--- src/rtl/mem_stage_lsu_if.sv ---
// Data-memory bus between the MEM-stage LSU (master) and data memory (slave):
// req/gnt request phase followed by an rvalid response for both reads and writes.
interface mem_stage_lsu_if #(
  parameter int ADDR_W = 32
) ();
  logic              req;
  logic              we;
  logic [ADDR_W-1:0] addr;
  logic [3:0]        be;
  logic [31:0]       wdata;
  logic              gnt;
  logic              rvalid;
  logic [31:0]       rdata;

  modport master (
    output req, we, addr, be, wdata,
    input  gnt, rvalid, rdata
  );

  modport slave (
    input  req, we, addr, be, wdata,
    output gnt, rvalid, rdata
  );
endinterface

--- src/rtl/mem_stage_lsu.sv ---
// MEM-stage load/store unit: EX/MEM load/store controls -> req/gnt/rvalid bus access,
// formatted load data to MEM/WB. Optional misalignment trap via LSU_MISALIGN_TRAP_EN.
module mem_stage_lsu #(
  parameter int ADDR_W = 32
) (
  input  logic                   clk,
  input  logic                   rst_n,
  input  logic                   ex_valid_i,
  input  logic                   mem_read_i,
  input  logic                   mem_write_i,
  input  logic [2:0]             funct3_i,
  input  logic [31:0]            alu_out_i,
  input  logic [31:0]            wdata_i,
  output logic [31:0]            alu_out_o,
  output logic [31:0]            mem_rdata_o,
  output logic                   stall_o,
  output logic                   misalign_o,
  mem_stage_lsu_if.master        dmem
);

  typedef enum logic [1:0] {S_IDLE, S_WAIT, S_DONE} state_e;
  typedef enum logic [1:0] {SZ_B, SZ_H, SZ_W} size_e;

  state_e      state_q, state_d;
  logic [31:0] rdata_q, rdata_d;

  size_e       size;
  logic        unsigned_ld;
  logic [1:0]  lane_off;
  logic        acc;
  logic        misal;
  logic        go;
  logic        load_en;
  logic [31:0] rdata_sh;
  logic [31:0] rdata_fmt;

  assign alu_out_o   = alu_out_i;
  assign mem_rdata_o = rdata_q;

  always_comb begin
    size        = SZ_W;
    unsigned_ld = 1'b0;
    case (funct3_i)
      3'b000:  size = SZ_B;
      3'b001:  size = SZ_H;
      3'b100:  begin size = SZ_B; unsigned_ld = 1'b1; end
      3'b101:  begin size = SZ_H; unsigned_ld = 1'b1; end
      default: size = SZ_W;
    endcase
  end

  // Without the trap, the low address bits below the access size are simply dropped.
  always_comb begin
    lane_off = 2'b00;
    case (size)
      SZ_B:    lane_off = alu_out_i[1:0];
      SZ_H:    lane_off = {alu_out_i[1], 1'b0};
      default: lane_off = 2'b00;
    endcase
  end

  assign acc = ex_valid_i & (mem_read_i | mem_write_i);

`ifdef LSU_MISALIGN_TRAP_EN
  assign misal = ((size == SZ_H) && alu_out_i[0]) ||
                 ((size == SZ_W) && (alu_out_i[1:0] != 2'b00));
`else
  assign misal = 1'b0;
`endif

  assign go = acc & ~misal;

  // Request-phase bus fields are pure functions of the held EX/MEM inputs.
  assign dmem.we   = mem_write_i;
  assign dmem.addr = {alu_out_i[ADDR_W-1:2], 2'b00};

  always_comb begin
    dmem.be    = 4'b1111;
    dmem.wdata = wdata_i;
    case (size)
      SZ_B: begin
        dmem.be    = 4'b0001 << lane_off;
        dmem.wdata = {4{wdata_i[7:0]}};
      end
      SZ_H: begin
        dmem.be    = 4'b0011 << lane_off;
        dmem.wdata = {2{wdata_i[15:0]}};
      end
      default: begin
        dmem.be    = 4'b1111;
        dmem.wdata = wdata_i;
      end
    endcase
  end

  assign rdata_sh = dmem.rdata >> {lane_off, 3'b000};

  always_comb begin
    rdata_fmt = rdata_sh;
    case (size)
      SZ_B:    rdata_fmt = {{24{~unsigned_ld & rdata_sh[7]}}, rdata_sh[7:0]};
      SZ_H:    rdata_fmt = {{16{~unsigned_ld & rdata_sh[15]}}, rdata_sh[15:0]};
      default: rdata_fmt = rdata_sh;
    endcase
  end

  always_ff @(posedge clk or negedge rst_n) begin
    if (!rst_n) begin
      state_q <= S_IDLE;
    end else begin
      state_q <= state_d;
    end
  end

  always_comb begin
    state_d = state_q;
    case (state_q)
      S_IDLE:  if (go && dmem.gnt) state_d = S_WAIT;
      S_WAIT:  if (dmem.rvalid)    state_d = S_DONE;
      S_DONE:  state_d = S_IDLE;
      default: state_d = S_IDLE;
    endcase
  end

  // Outputs are forced low while reset is held, even if EX/MEM still shows an access.
  always_comb begin
    dmem.req   = 1'b0;
    stall_o    = 1'b0;
    misalign_o = 1'b0;
    load_en    = 1'b0;
    case (state_q)
      S_IDLE: begin
        dmem.req   = go & rst_n;
        stall_o    = go & rst_n;
        misalign_o = acc & misal & rst_n;
      end
      S_WAIT: begin
        stall_o = 1'b1;
        load_en = dmem.rvalid & mem_read_i;
      end
      default: begin
        dmem.req = 1'b0;
        stall_o  = 1'b0;
      end
    endcase
  end

  assign rdata_d = load_en ? rdata_fmt : rdata_q;

  always_ff @(posedge clk or negedge rst_n) begin
    if (!rst_n) begin
      rdata_q <= 32'h0;
    end else begin
      rdata_q <= rdata_d;
    end
  end

endmodule

--- src/flat_wrapper.sv ---
// flat-port wrapper written by rule: the top's interface ports become plain ports
module mem_stage_lsu_flat 
#(
  parameter int ADDR_W = 32
)
  (clk, rst_n, ex_valid_i, mem_read_i, mem_write_i, funct3_i, alu_out_i, wdata_i, alu_out_o, mem_rdata_o, stall_o, misalign_o, dmem_req, dmem_we, dmem_addr, dmem_be, dmem_wdata, dmem_gnt, dmem_rvalid, dmem_rdata);
  mem_stage_lsu_if #(.ADDR_W(ADDR_W)) dmem_i ();
  input  logic clk;
  input  logic rst_n;
  input  logic ex_valid_i;
  input  logic mem_read_i;
  input  logic mem_write_i;
  input  logic [2:0] funct3_i;
  input  logic [31:0] alu_out_i;
  input  logic [31:0] wdata_i;
  output logic [31:0] alu_out_o;
  output logic [31:0] mem_rdata_o;
  output logic stall_o;
  output logic misalign_o;
  output wire logic [$bits(dmem_i.req)-1:0] dmem_req;
  output wire logic [$bits(dmem_i.we)-1:0] dmem_we;
  output wire logic [$bits(dmem_i.addr)-1:0] dmem_addr;
  output wire logic [$bits(dmem_i.be)-1:0] dmem_be;
  output wire logic [$bits(dmem_i.wdata)-1:0] dmem_wdata;
  input wire logic [$bits(dmem_i.gnt)-1:0] dmem_gnt;
  input wire logic [$bits(dmem_i.rvalid)-1:0] dmem_rvalid;
  input wire logic [$bits(dmem_i.rdata)-1:0] dmem_rdata;
  assign dmem_req = dmem_i.req;
  assign dmem_we = dmem_i.we;
  assign dmem_addr = dmem_i.addr;
  assign dmem_be = dmem_i.be;
  assign dmem_wdata = dmem_i.wdata;
  assign dmem_i.gnt = dmem_gnt;
  assign dmem_i.rvalid = dmem_rvalid;
  assign dmem_i.rdata = dmem_rdata;
  mem_stage_lsu #(.ADDR_W(ADDR_W)) u_core (.clk(clk), .rst_n(rst_n), .ex_valid_i(ex_valid_i), .mem_read_i(mem_read_i), .mem_write_i(mem_write_i), .funct3_i(funct3_i), .alu_out_i(alu_out_i), .wdata_i(wdata_i), .alu_out_o(alu_out_o), .mem_rdata_o(mem_rdata_o), .stall_o(stall_o), .misalign_o(misalign_o), .dmem(dmem_i));
endmodule
--- config.mk ---
export PLATFORM = ihp-sg13g2
export DESIGN_NAME = mem_stage_lsu_flat
export DESIGN_NICKNAME = d
export VERILOG_FILES = /design/src/rtl/mem_stage_lsu_if.sv /design/src/rtl/mem_stage_lsu.sv /design/src/flat_wrapper.sv
export SDC_FILE = /design/constraint.sdc
export NUM_CORES = 1
export LEC_CHECK = 0
export ABC_AREA = 1
export ABC_CLOCK_PERIOD_IN_PS = 1200
export BUFFER_PORTS_ARGS = -buffer_cell sg13g2_buf_2
export CAP_MARGIN = 20
export CELL_PAD_IN_SITES_DETAIL_PLACEMENT = 1
export CELL_PAD_IN_SITES_GLOBAL_PLACEMENT = 2
export CORE_MARGIN = 18
export CORE_UTILIZATION = 20
export DETAILED_ROUTE_END_ITERATION = 7
export GPL_TIMING_DRIVEN = 0
export PLACE_DENSITY_LB_ADDON = 0.1
export SYNTH_ARGS = -nofsm -noshare
export SYNTH_HDL_FRONTEND = slang
export SYNTH_SLANG_ARGS = --single-unit
export TNS_END_PERCENT = 100
--- constraint.sdc ---
create_clock -name clk -period 1.2 [get_ports clk]
set_input_delay 0.3 -clock clk [delete_from_list [all_inputs] [get_ports clk]]
set_output_delay 0.3 -clock clk [all_outputs]
set_load 0.02 [all_outputs]
==> results of run 1 <==
## stage by stage
stage          cell area, um2  worst slack [ns]  util [%]
2_1_floorplan            5095           0.02120         -
3_3_place_gp             6973           -0.3026     28.32
3_5_place_dp             7176           -0.9542     29.14
4_1_cts                  8622           -0.1375     35.02
5_1_grt                  8976          -0.09845     36.45
6_report                 8976          -0.05197     36.45
## worst max-delay path: stages
cell    delay [ns]
buf_16        0.06
buf_8         0.07
buf_16        0.07
buf_16        0.07
buf_16        0.07
buf_16        0.08
mux2_1        0.15
buf_8         0.09
## path summary, 6_finish.rpt
kind                                       start                endpoint  slack [ns]  depth (start not counted)
min                                  dmem_rvalid       u_core.state_q[0]        0.29                          2
min in group asynchronous                  rst_n   u_core.mem_rdata_o[8]        0.46                          2
max reg2reg                    u_core.state_q[1]  u_core.mem_rdata_o[14]        0.07                         10
max                                  funct3_i[1]          dmem_wdata[21]       -0.05                          8
max in group asynchronous                  rst_n  u_core.mem_rdata_o[24]        0.33                          3
min reg2reg                u_core.mem_rdata_o[4]   u_core.mem_rdata_o[4]        0.30                          2
## cell type report
cell class | count | share of cell area, %
plain buffers | 93 | 11.99
repair buffers | 280 | 35.17
flip-flops and latches | 34 | 18.58
multi-input cells | 255 | 28.04
tie cells | 3 | 0.2426
clock inverters | 6 | 0.3639
clock buffers | 9 | 2.365
inverters | 49 | 3.254
## flip-flops by register name, summed over array words and instances (netlist names)
| register | cells |
|---|---|
| u_core.state_q | 2 |
| u_core.mem_rdata_o | 32 |
## routing by layer
metal	up-vias	wire length, um
Metal5	-	0
Metal4	0	21
Metal3	2	10960
Metal2	1547	10860
Metal1	1910	-
## cells in the final DEF, fill, tap and decap left out, types with 3 or more instances in the layout
cell / count
buf_2: 207
a21oi_2: 39
a21oi_1: 26
nand2_2: 24
nand2_1: 60
buf_1: 116
and2_1: 4
buf_4: 4
nor2_1: 32
tielo: 3
inv_1: 51
nand3_1: 13
buf_8: 38
buf_16: 17
nor2_2: 9
o21ai_1: 31
dfrbpq_1: 33
mux2_1: 8
## logic make-up after synthesis
family,synth area share [%]
and+or+nand+nor,23.20
buffers and inverters,21.13
AOI/OAI and AO/OA,19.84
DFF,32.82
muxes,2.860
other,0.1430
## timing repair
item	4_1_cts	5_1_grt
endpoints found under the setup margin	61	54
setup buffers	27	23
gates resized for setup	128	51
pin swaps	36	16
hold buffers	0	0
## power by group through the flow
stage	clock [mW]	sequential, mW	combinational (mW)
finish	0.925	2.28	1.92
global route	0.997	2.33	2.10
CTS	0.953	2.29	1.91
detailed placement	0	2.30	1.70
global placement	0	2.29	1.67
floorplan	0	2.53	0.637
==> flow_summary.json, run 1 <==
{
  "die_height_um": 195.3,
  "initial_antenna_violation_count": 0,
  "synth_top_cells_by_count": "buf_1, nand2_1, inv_1",
  "fanout_violations": 0,
  "period_utilisation_layout_pct": 104.3,
  "placed_cell_count": 671,
  "cts-buffers-inserted": 9,
  "mappedNetlistArea_um2": 5075,
  "final.hold.worst_slack_ns": 0.2909,
  "power.combinational.fraction_pct": 37.5,
  "diodes": 0,
  "drc_errors": 0,
  "finalNetCount": 831,
  "swShare_pct": 30.18,
  "vias_per_cell": 4.745,
  "crit_path_max_fanout": 8,
  "synth_flop_cell": "dfrbpq_1",
  "hold_viol_final": 0,
  "setup.worst_path.start_class": "input pin",
  "worstSkewPairLatency_ns": 0.17,
  "io_buffers": 207,
  "ys_ff_latch": 34,
  "grt_max_degree": 9,
  "violations": "negative setup slack",
  "cts_tree": "done",
  "initialDrtViolationCount": 80,
  "power_per_cell_area_nw_per_um2": 572.0,
  "timing_worst_slew_pin_value_ns": 0.2608,
  "layout.filler_cells": 1885,
  "core_area_um2": 24620,
  "yosys.cell_types.count": 24,
  "worstSetupPathType": "input pin to primary output",
  "run_status": "complete, but fails checks",
  "first_pass_iters": 4,
  "drt-wirelength-per-cell_um": 29.97,
  "grt_use_metal4_pct": 0,
  "power.internal_mw": 3.584,
  "cts_root_buffer": "buf_8",
  "cts.sink_count": 34,
  "power.static_leakage_nw": 989.4,
  "cp.arrival_ns": 0.95,
  "num_tap_cells": 0,
  "finalMaxSlewViolations": 0,
  "worst_setup_hold_path_clk_slew_ns": 0.03,
  "hp-class": "input pin to flip-flop",
  "global_route.overflow_total": 0,
  "final_setup_vio_count": 32,
  "worstSetupEndpointType": "primary output",
  "ff_latch_area_um2": 1667,
  "initial_utilization_pct": 20.61,
  "cts_h_tree_depth": 3,
  "pwr-share-clk_pct": 18.0,
  "synth.most_common_cell": "buf_1",
  "p_seq_share_pct": 44.5,
  "finalSetupTns_ns": -0.8141,
  "vdd_ir_drop_max_mv": 4.072,
  "pin_count": 242,
  "skew_ns": 0.006039,
  "post_synthesis_cell_count": 434,
  "final_critical_path_required_period_ns": 1.252,
  "wire_length_of_the_first_global_routing_pass_um": 31910,
  "cts-root-to-sink-buffers": 2,
  "detailroute.via_count": 3459,
  "synth_largest_type_area_fraction_pct": 32.82,
  "metal3_usage_pct": 13.69,
  "dpl.hpwl_um": 18840,
  "total_power_mw": 5.134,
  "grt_usage_pct": 7.547,
  "grt_use_metal2_pct": 16.78,
  "fmax_ghz": 0.7987,
  "gp_routability_congestion": 0.6692,
  "post_synth_main_area_contributors": "dfrbpq_1, buf_1, nand2_1, a21oi_1, a21oi_2",
  "synth.yosys.seq_area_share_pct": 32.82,
  "dieWidth_um": 195.3,
  "layout.cells.non_filler": 729,
  "core.rowCount": 41,
  "synthesized_area_per_cell_um2": 11.69,
  "ys_warn_count": 1,
  "post_route_cells_drive_above_1_share_pct": 47.60,
  "grt_pass1_vias": 4168,
  "worst-endpoint-required_ns": 0.90,
  "ant_nets": 0,
  "finalWirelength_um": 21850,
  "area_taken_by_multi_input_logic_gates_um2": 2517,
  "switchingPower_mw": 1.550,
  "drv_cap": 0,
  "synth_top_area_cell": "dfrbpq_1",
  "area.growth.synth_to_final_pct": 76.87,
  "die_area_um2": 38140,
  "timing.final.ws_setup_ns": -0.05197,
  "relSlewSlack_pct": 89.60,
  "globalRoute.busiestLayer": "Metal2",
  "rsz0062_at_grt": "yes"
}
Power figures use the tool's default switching activity.
==> run 2, diff against run 1 <==
--- a/config.mk
+++ b/config.mk
@@ -16,6 +16,8 @@
 export DETAILED_ROUTE_END_ITERATION = 7
 export GPL_TIMING_DRIVEN = 0
 export PLACE_DENSITY_LB_ADDON = 0.1
+export RECOVER_POWER = 25
+export SETUP_SLACK_MARGIN = 0.1
 export SYNTH_ARGS = -nofsm -noshare
 export SYNTH_HDL_FRONTEND = slang
 export SYNTH_SLANG_ARGS = --single-unit
==> run 2 against run 1 <==
  * The run still ends with negative setup slack unresolved
  * Global-route usage hardly changed
  * Clock skew is 0.0013 ns lower
  * Routed wire length is 1.1% higher
  * Flip-flop and latch count stayed put
  * Largest cell class unchanged
  * Largest power group unchanged
  * Highest routed layer unchanged
==> flow_summary.json, run 2 (same netlist as run 1, synthesis figures left out) <==
{
  "run_status": "complete, but fails checks",
  "violations": "negative setup slack",
  "power_per_cell_area_nw_per_um2": 564.2,
  "ant_nets": 0,
  "relSlewSlack_pct": 83.00,
  "setup_slack_placement_ns": -0.9249,
  "initial_antenna_violation_count": 0,
  "worstSetupEndpointType": "primary output",
  "die_height_um": 195.3,
  "cts-buffers-inserted": 9,
  "critPathBufInv": 6,
  "die_area_um2": 38140,
  "p_seq_share_pct": 43.8,
  "global_route.overflow_total": 0,
  "fanout_violations": 0,
  "skew_ns": 0.004765,
  "timing.critical_path.slowest_cell_delay_ns": 0.13,
  "cts_root_buffer": "buf_8",
  "finalMaxSlewViolations": 0,
  "finalWirelength_um": 22080,
  "area.growth.synth_to_final_pct": 82.23,
  "timing.critical_path.slowest_stage_cell": "buf_2",
  "timing.final.ws_setup_ns": -0.1207,
  "critical_path_depth": 9,
  "diodes": 0,
  "core.rowCount": 41,
  "drv_cap": 0,
  "fmax_ghz": 0.7572,
  "pin_count": 242,
  "core_area_um2": 24620,
  "initialDrtViolationCount": 106,
  "hp-class": "input pin to flip-flop",
  "pwr-share-clk_pct": 17.7,
  "number_of_cells_on_the_worst_hold_path": 2,
  "first_pass_iters": 4,
  "worstPathCellList": "buf_16 -> buf_16 -> nor2_2 -> buf_8 -> buf_16 -> buf_1 -> nand2_2 -> o21ai_1 -> buf_2",
  "swShare_pct": 30.25,
  "final_critical_path_required_period_ns": 1.321,
  "final_setup_vio_count": 58,
  "cts_h_tree_depth": 3,
  "vdd_ir_drop_max_mv": 6.305,
  "rsz0062_at_grt": "yes",
  "grt_max_degree": 9,
  "power.internal_mw": 3.638,
  "io_buffers": 207,
  "vias_per_cell": 4.890,
  "dpl.hpwl_um": 18750,
  "setup.worst_path.start_class": "input pin",
  "num_tap_cells": 0,
  "post-route-util_pct": 37.56,
  "power.combinational.fraction_pct": 38.5,
  "grt_pass1_vias": 4024,
  "cp_top_family": "buffers and inverters",
  "wire_length_of_the_first_global_routing_pass_um": 31710,
  "grt_usage_pct": 7.520,
  "most-common-layout-cells": "buf_2, buf_1, nand2_1",
  "timing_worst_slew_pin_value_ns": 0.4264,
  "period_utilisation_layout_pct": 110.1,
  "gp_routability_congestion": 0.6658,
  "switchingPower_mw": 1.578,
  "dieWidth_um": 195.3,
  "worst_setup_hold_path_clk_slew_ns": 0.03,
  "initial_utilization_pct": 20.61,
  "largest_register_ffs": 32,
  "drc_errors": 0,
  "cp.arrival_ns": 1.02,
  "layout_commonest_cell": "buf_2",
  "post_route_cells_drive_above_1_share_pct": 46.97,
  "hold_viol_final": 0,
  "worstSkewPairLatency_ns": 0.18,
  "detailroute.via_count": 3550,
  "cts_tree": "done",
  "crit_path_frequent_cell": "buf_16",
  "drt-wirelength-per-cell_um": 30.42,
  "cts.sink_count": 34,
  "worstSetupPathType": "input pin to primary output",
  "worst-endpoint-required_ns": 0.90,
  "r2r_cells": 10,
  "finalNetCount": 828,
  "cts-root-to-sink-buffers": 2,
  "power.static_leakage_nw": 976.0,
  "holdBufCountCts": 0,
  "crit_path_max_fanout": 8
}
run 2: cell type report:
type / count / area [um2]
Buffer: 95 / 1047
Tie cell: 3 / 21.77
Timing Repair Buffer: 275 / 3420
Multi-Input combinational cell: 255 / 2562
Fill cell: 1872 / 15380
Clock buffer: 9 / 212.3
Clock inverter: 6 / 32.66
Inverter: 49 / 286.7
Sequential cell: 34 / 1666
run 2: repair_timing:
item | CTS | global route
resized for setup | 113 | 66
pin swaps | 32 | 32
setup buffers | 26 | 14
setup endpoints to repair | 62 | 61
run 2: routing by layer:
layer | GRT usage, % | vias to the layer above | routed length (um)
Metal4 | 0 | 0 | 176
Metal5 | 0 | - | 0
Metal1 | - | 1908 | -
Metal2 | 16.90 | 1622 | 10920
Metal3 | 13.50 | 20 | 10990
run 2: path summary, 6_finish.rpt:
path | from | to | slack, ns
setup reg to reg | u_core.state_q[1] | u_core.mem_rdata_o[21] | -0.01
setup / recovery | funct3_i[1] | dmem_wdata[12] | -0.12
max in group asynchronous | rst_n | u_core.mem_rdata_o[23] | 0.29
hold reg to reg | u_core.mem_rdata_o[5] | u_core.mem_rdata_o[5] | 0.30
min in group asynchronous | rst_n | u_core.mem_rdata_o[18] | 0.61
hold / removal | dmem_rvalid | u_core.state_q[0] | 0.29
run 2: through the flow:
stage | total power [mW] | setup TNS (ns) | area, um2 | instances | hold slack, ns
2_1_floorplan | 3.175 | 0 | 5137 | 436 | 0.2969
3_3_place_gp | 3.966 | -7.104 | 7014 | 643 | 0.2942
3_5_place_dp | 4.008 | -39.00 | 7218 | 671 | 0.2919
4_1_cts | 5.165 | -3.502 | 8578 | 712 | 0.2737
5_1_grt | 5.493 | -6.997 | 9248 | 726 | 0.2803
6_report | 5.217 | -4.338 | 9248 | 726 | 0.2880
run 2: power groups by stage:
stage,clock [mW],combinational (mW),sequential [mW]
after detailed placement,0,1.71,2.30
after floorplan,0,0.644,2.53
after global routing,0.989,2.18,2.32
after CTS,0.951,1.92,2.29
after global placement,0,1.68,2.29
final,0.923,2.01,2.28
==> run 3, diff against run 2 <==
--- a/config.mk
+++ b/config.mk
@@ -15,7 +15,7 @@
 export CORE_UTILIZATION = 20
 export DETAILED_ROUTE_END_ITERATION = 7
 export GPL_TIMING_DRIVEN = 0
-export PLACE_DENSITY_LB_ADDON = 0.1
+export PLACE_DENSITY_LB_ADDON = 0.05
 export RECOVER_POWER = 25
 export SETUP_SLACK_MARGIN = 0.1
 export SYNTH_ARGS = -nofsm -noshare
==> run 3 against run 2 <==
  * Register-to-register slack got worse by 0.03 ns
  * Sequential share of layout area up 0.60 points
  * Critical endpoint is now dmem_wdata[14]
  * Critical path depth unchanged
  * First-iteration DRC count shrank 43%
  * The flow still finishes with violations (negative setup slack)
  * Largest cell class unchanged
==> flow_summary.json, run 3 (same netlist as run 1, synthesis figures left out) <==
{
  "ant_nets": 0,
  "finalSetupTns_ns": -3.202,
  "cp_top_family": "buffers and inverters",
  "cp.arrival_ns": 1.00,
  "detailroute.via_count": 3528,
  "drt-wirelength-per-cell_um": 30.05,
  "setup.worst_path.start_class": "input pin",
  "setup_slack_placement_ns": -0.9308,
  "cts-root-to-sink-buffers": 2,
  "grt_usage_pct": 7.517,
  "largest_register_ffs": 32,
  "worst_setup_path_endpoint": "dmem_wdata[14]",
  "post_route_standard_cell_area_excluding_fillers_um2": 8952,
  "hold_viol_final": 0,
  "critical_path_depth": 9,
  "vdd_ir_drop_max_mv": 6.523,
  "grt_pass1_vias": 4080,
  "io_buffers": 207,
  "vias_per_cell": 4.860,
  "worst-endpoint-required_ns": 0.90,
  "drv_cap": 0,
  "power_per_cell_area_nw_per_um2": 573.7,
  "power.static_leakage_nw": 993.5,
  "core.rowCount": 41,
  "skew_ns": 0.001956,
  "fmax_ghz": 0.7674,
  "finalMaxSlewViolations": 0,
  "timing.reg2reg.setup_slack_ns": -0.04,
  "relSlewSlack_pct": 89.79,
  "initial_utilization_pct": 20.61,
  "layout.cells.non_filler": 726,
  "rr_endpoint": "u_core.mem_rdata_o[15]",
  "placed_cell_count": 671,
  "crit_path_frequent_cell": "buf_16",
  "dpl.hpwl_um": 18610,
  "globalRoute.busiestLayer": "Metal2",
  "initialDrtViolationCount": 60,
  "worstSkewPairLatency_ns": 0.17,
  "timing.critical_path.slowest_cell_delay_ns": 0.11,
  "most-common-layout-cells": "buf_2, buf_1, nand2_1",
  "rsz0062_at_grt": "yes",
  "post_route_cells_drive_above_1_share_pct": 46.14,
  "worstPathCellList": "buf_16 -> buf_16 -> nor2_2 -> buf_8 -> buf_16 -> buf_16 -> buf_16 -> o21ai_1 -> buf_2",
  "final_critical_path_required_period_ns": 1.303,
  "crit_path_max_fanout": 8,
  "grt_use_metal2_pct": 17.26,
  "run_status": "complete, but fails checks",
  "cts-buffers-inserted": 9,
  "fanout_violations": 0,
  "timing_worst_slew_pin_value_ns": 0.2560,
  "cts.sink_count": 34,
  "holdBufCountCts": 0,
  "total_power_mw": 5.136,
  "drc_errors": 0,
  "wire_length_of_the_first_global_routing_pass_um": 31690,
  "die_area_um2": 38140,
  "timing.final.ws_setup_ns": -0.1032,
  "r2r_cells": 10,
  "cts_h_tree_depth": 3,
  "finalNetCount": 828,
  "global_route.overflow_total": 0,
  "crit-reg2reg-launch": "u_core.state_q[1]",
  "post_dp_cell_area_um2": 7218,
  "pin_count": 242,
  "worstSetupPathType": "input pin to primary output",
  "area.growth.synth_to_final_pct": 76.40,
  "first_pass_iters": 4,
  "core_area_um2": 24620,
  "finalWirelength_um": 21820,
  "final_setup_vio_count": 56,
  "critPathBufInv": 7,
  "violations": "negative setup slack",
  "cts_tree": "done",
  "worstSetupEndpointType": "primary output",
  "dieWidth_um": 195.3,
  "timing.critical_path.slowest_stage_cell": "buf_2",
  "final.hold.worst_slack_ns": 0.2842,
  "initial_antenna_violation_count": 0,
  "metal3_usage_pct": 13.22,
  "worst_setup_hold_path_clk_slew_ns": 0.03,
  "post-route-util_pct": 36.36,
  "grt_use_metal4_pct": 0,
  "gp_routability_congestion": 0.6672,
  "layout_commonest_cell": "buf_2",
  "die_height_um": 195.3,
  "worst_setup_path_startpoint": "funct3_i[1]",
  "cts_root_buffer": "buf_8",
  "period_utilisation_layout_pct": 108.6,
  "hp-class": "input pin to flip-flop",
  "grt_max_degree": 9,
  "diodes": 0,
  "num_tap_cells": 0
}
[run 3: how the worst min path moves through the flow]
stage          slack (ns)                   start                     end  cells past startpoint
4_1_cts              0.27             dmem_rvalid       u_core.state_q[0]                      2
3_5_place_dp         0.30  u_core.mem_rdata_o[12]  u_core.mem_rdata_o[12]                      2
2_1_floorplan        0.30       u_core.state_q[0]       u_core.state_q[1]                      2
5_1_grt              0.27             dmem_rvalid       u_core.state_q[0]                      2
3_3_place_gp         0.29   u_core.mem_rdata_o[5]   u_core.mem_rdata_o[5]                      2
6_report             0.28             dmem_rvalid       u_core.state_q[0]                      2
[run 3: where the power goes]
part	internal (mW)	switching, mW
Clock	0.565	0.347
Combinational	0.884	1.06
Sequential	2.14	0.145
[run 3: final cells by class]
cell class              instances  area, um2
inverters                      49      279.4
fillers                      1879      15670
clock buffers                   9      212.3
flip-flops and latches         34       1666
clock inverters                 6      32.66
tie cells                       3      21.77
repair buffers                275       3204
plain buffers                  95       1003
multi-input cells             255       2533
[run 3: routing by layer]
metal / vias up / routed length, um
Metal1: 1910 / -
Metal2: 1609 / 11020
Metal5: - / 0
Metal4: 0 / 49
Metal3: 9 / 10750
[run 3: repair_timing]
action	in CTS	in global routing
gates cloned	0	0
setup buffers	37	3
pin swaps	29	14
resized for setup	143	13
setup endpoints to repair	62	62
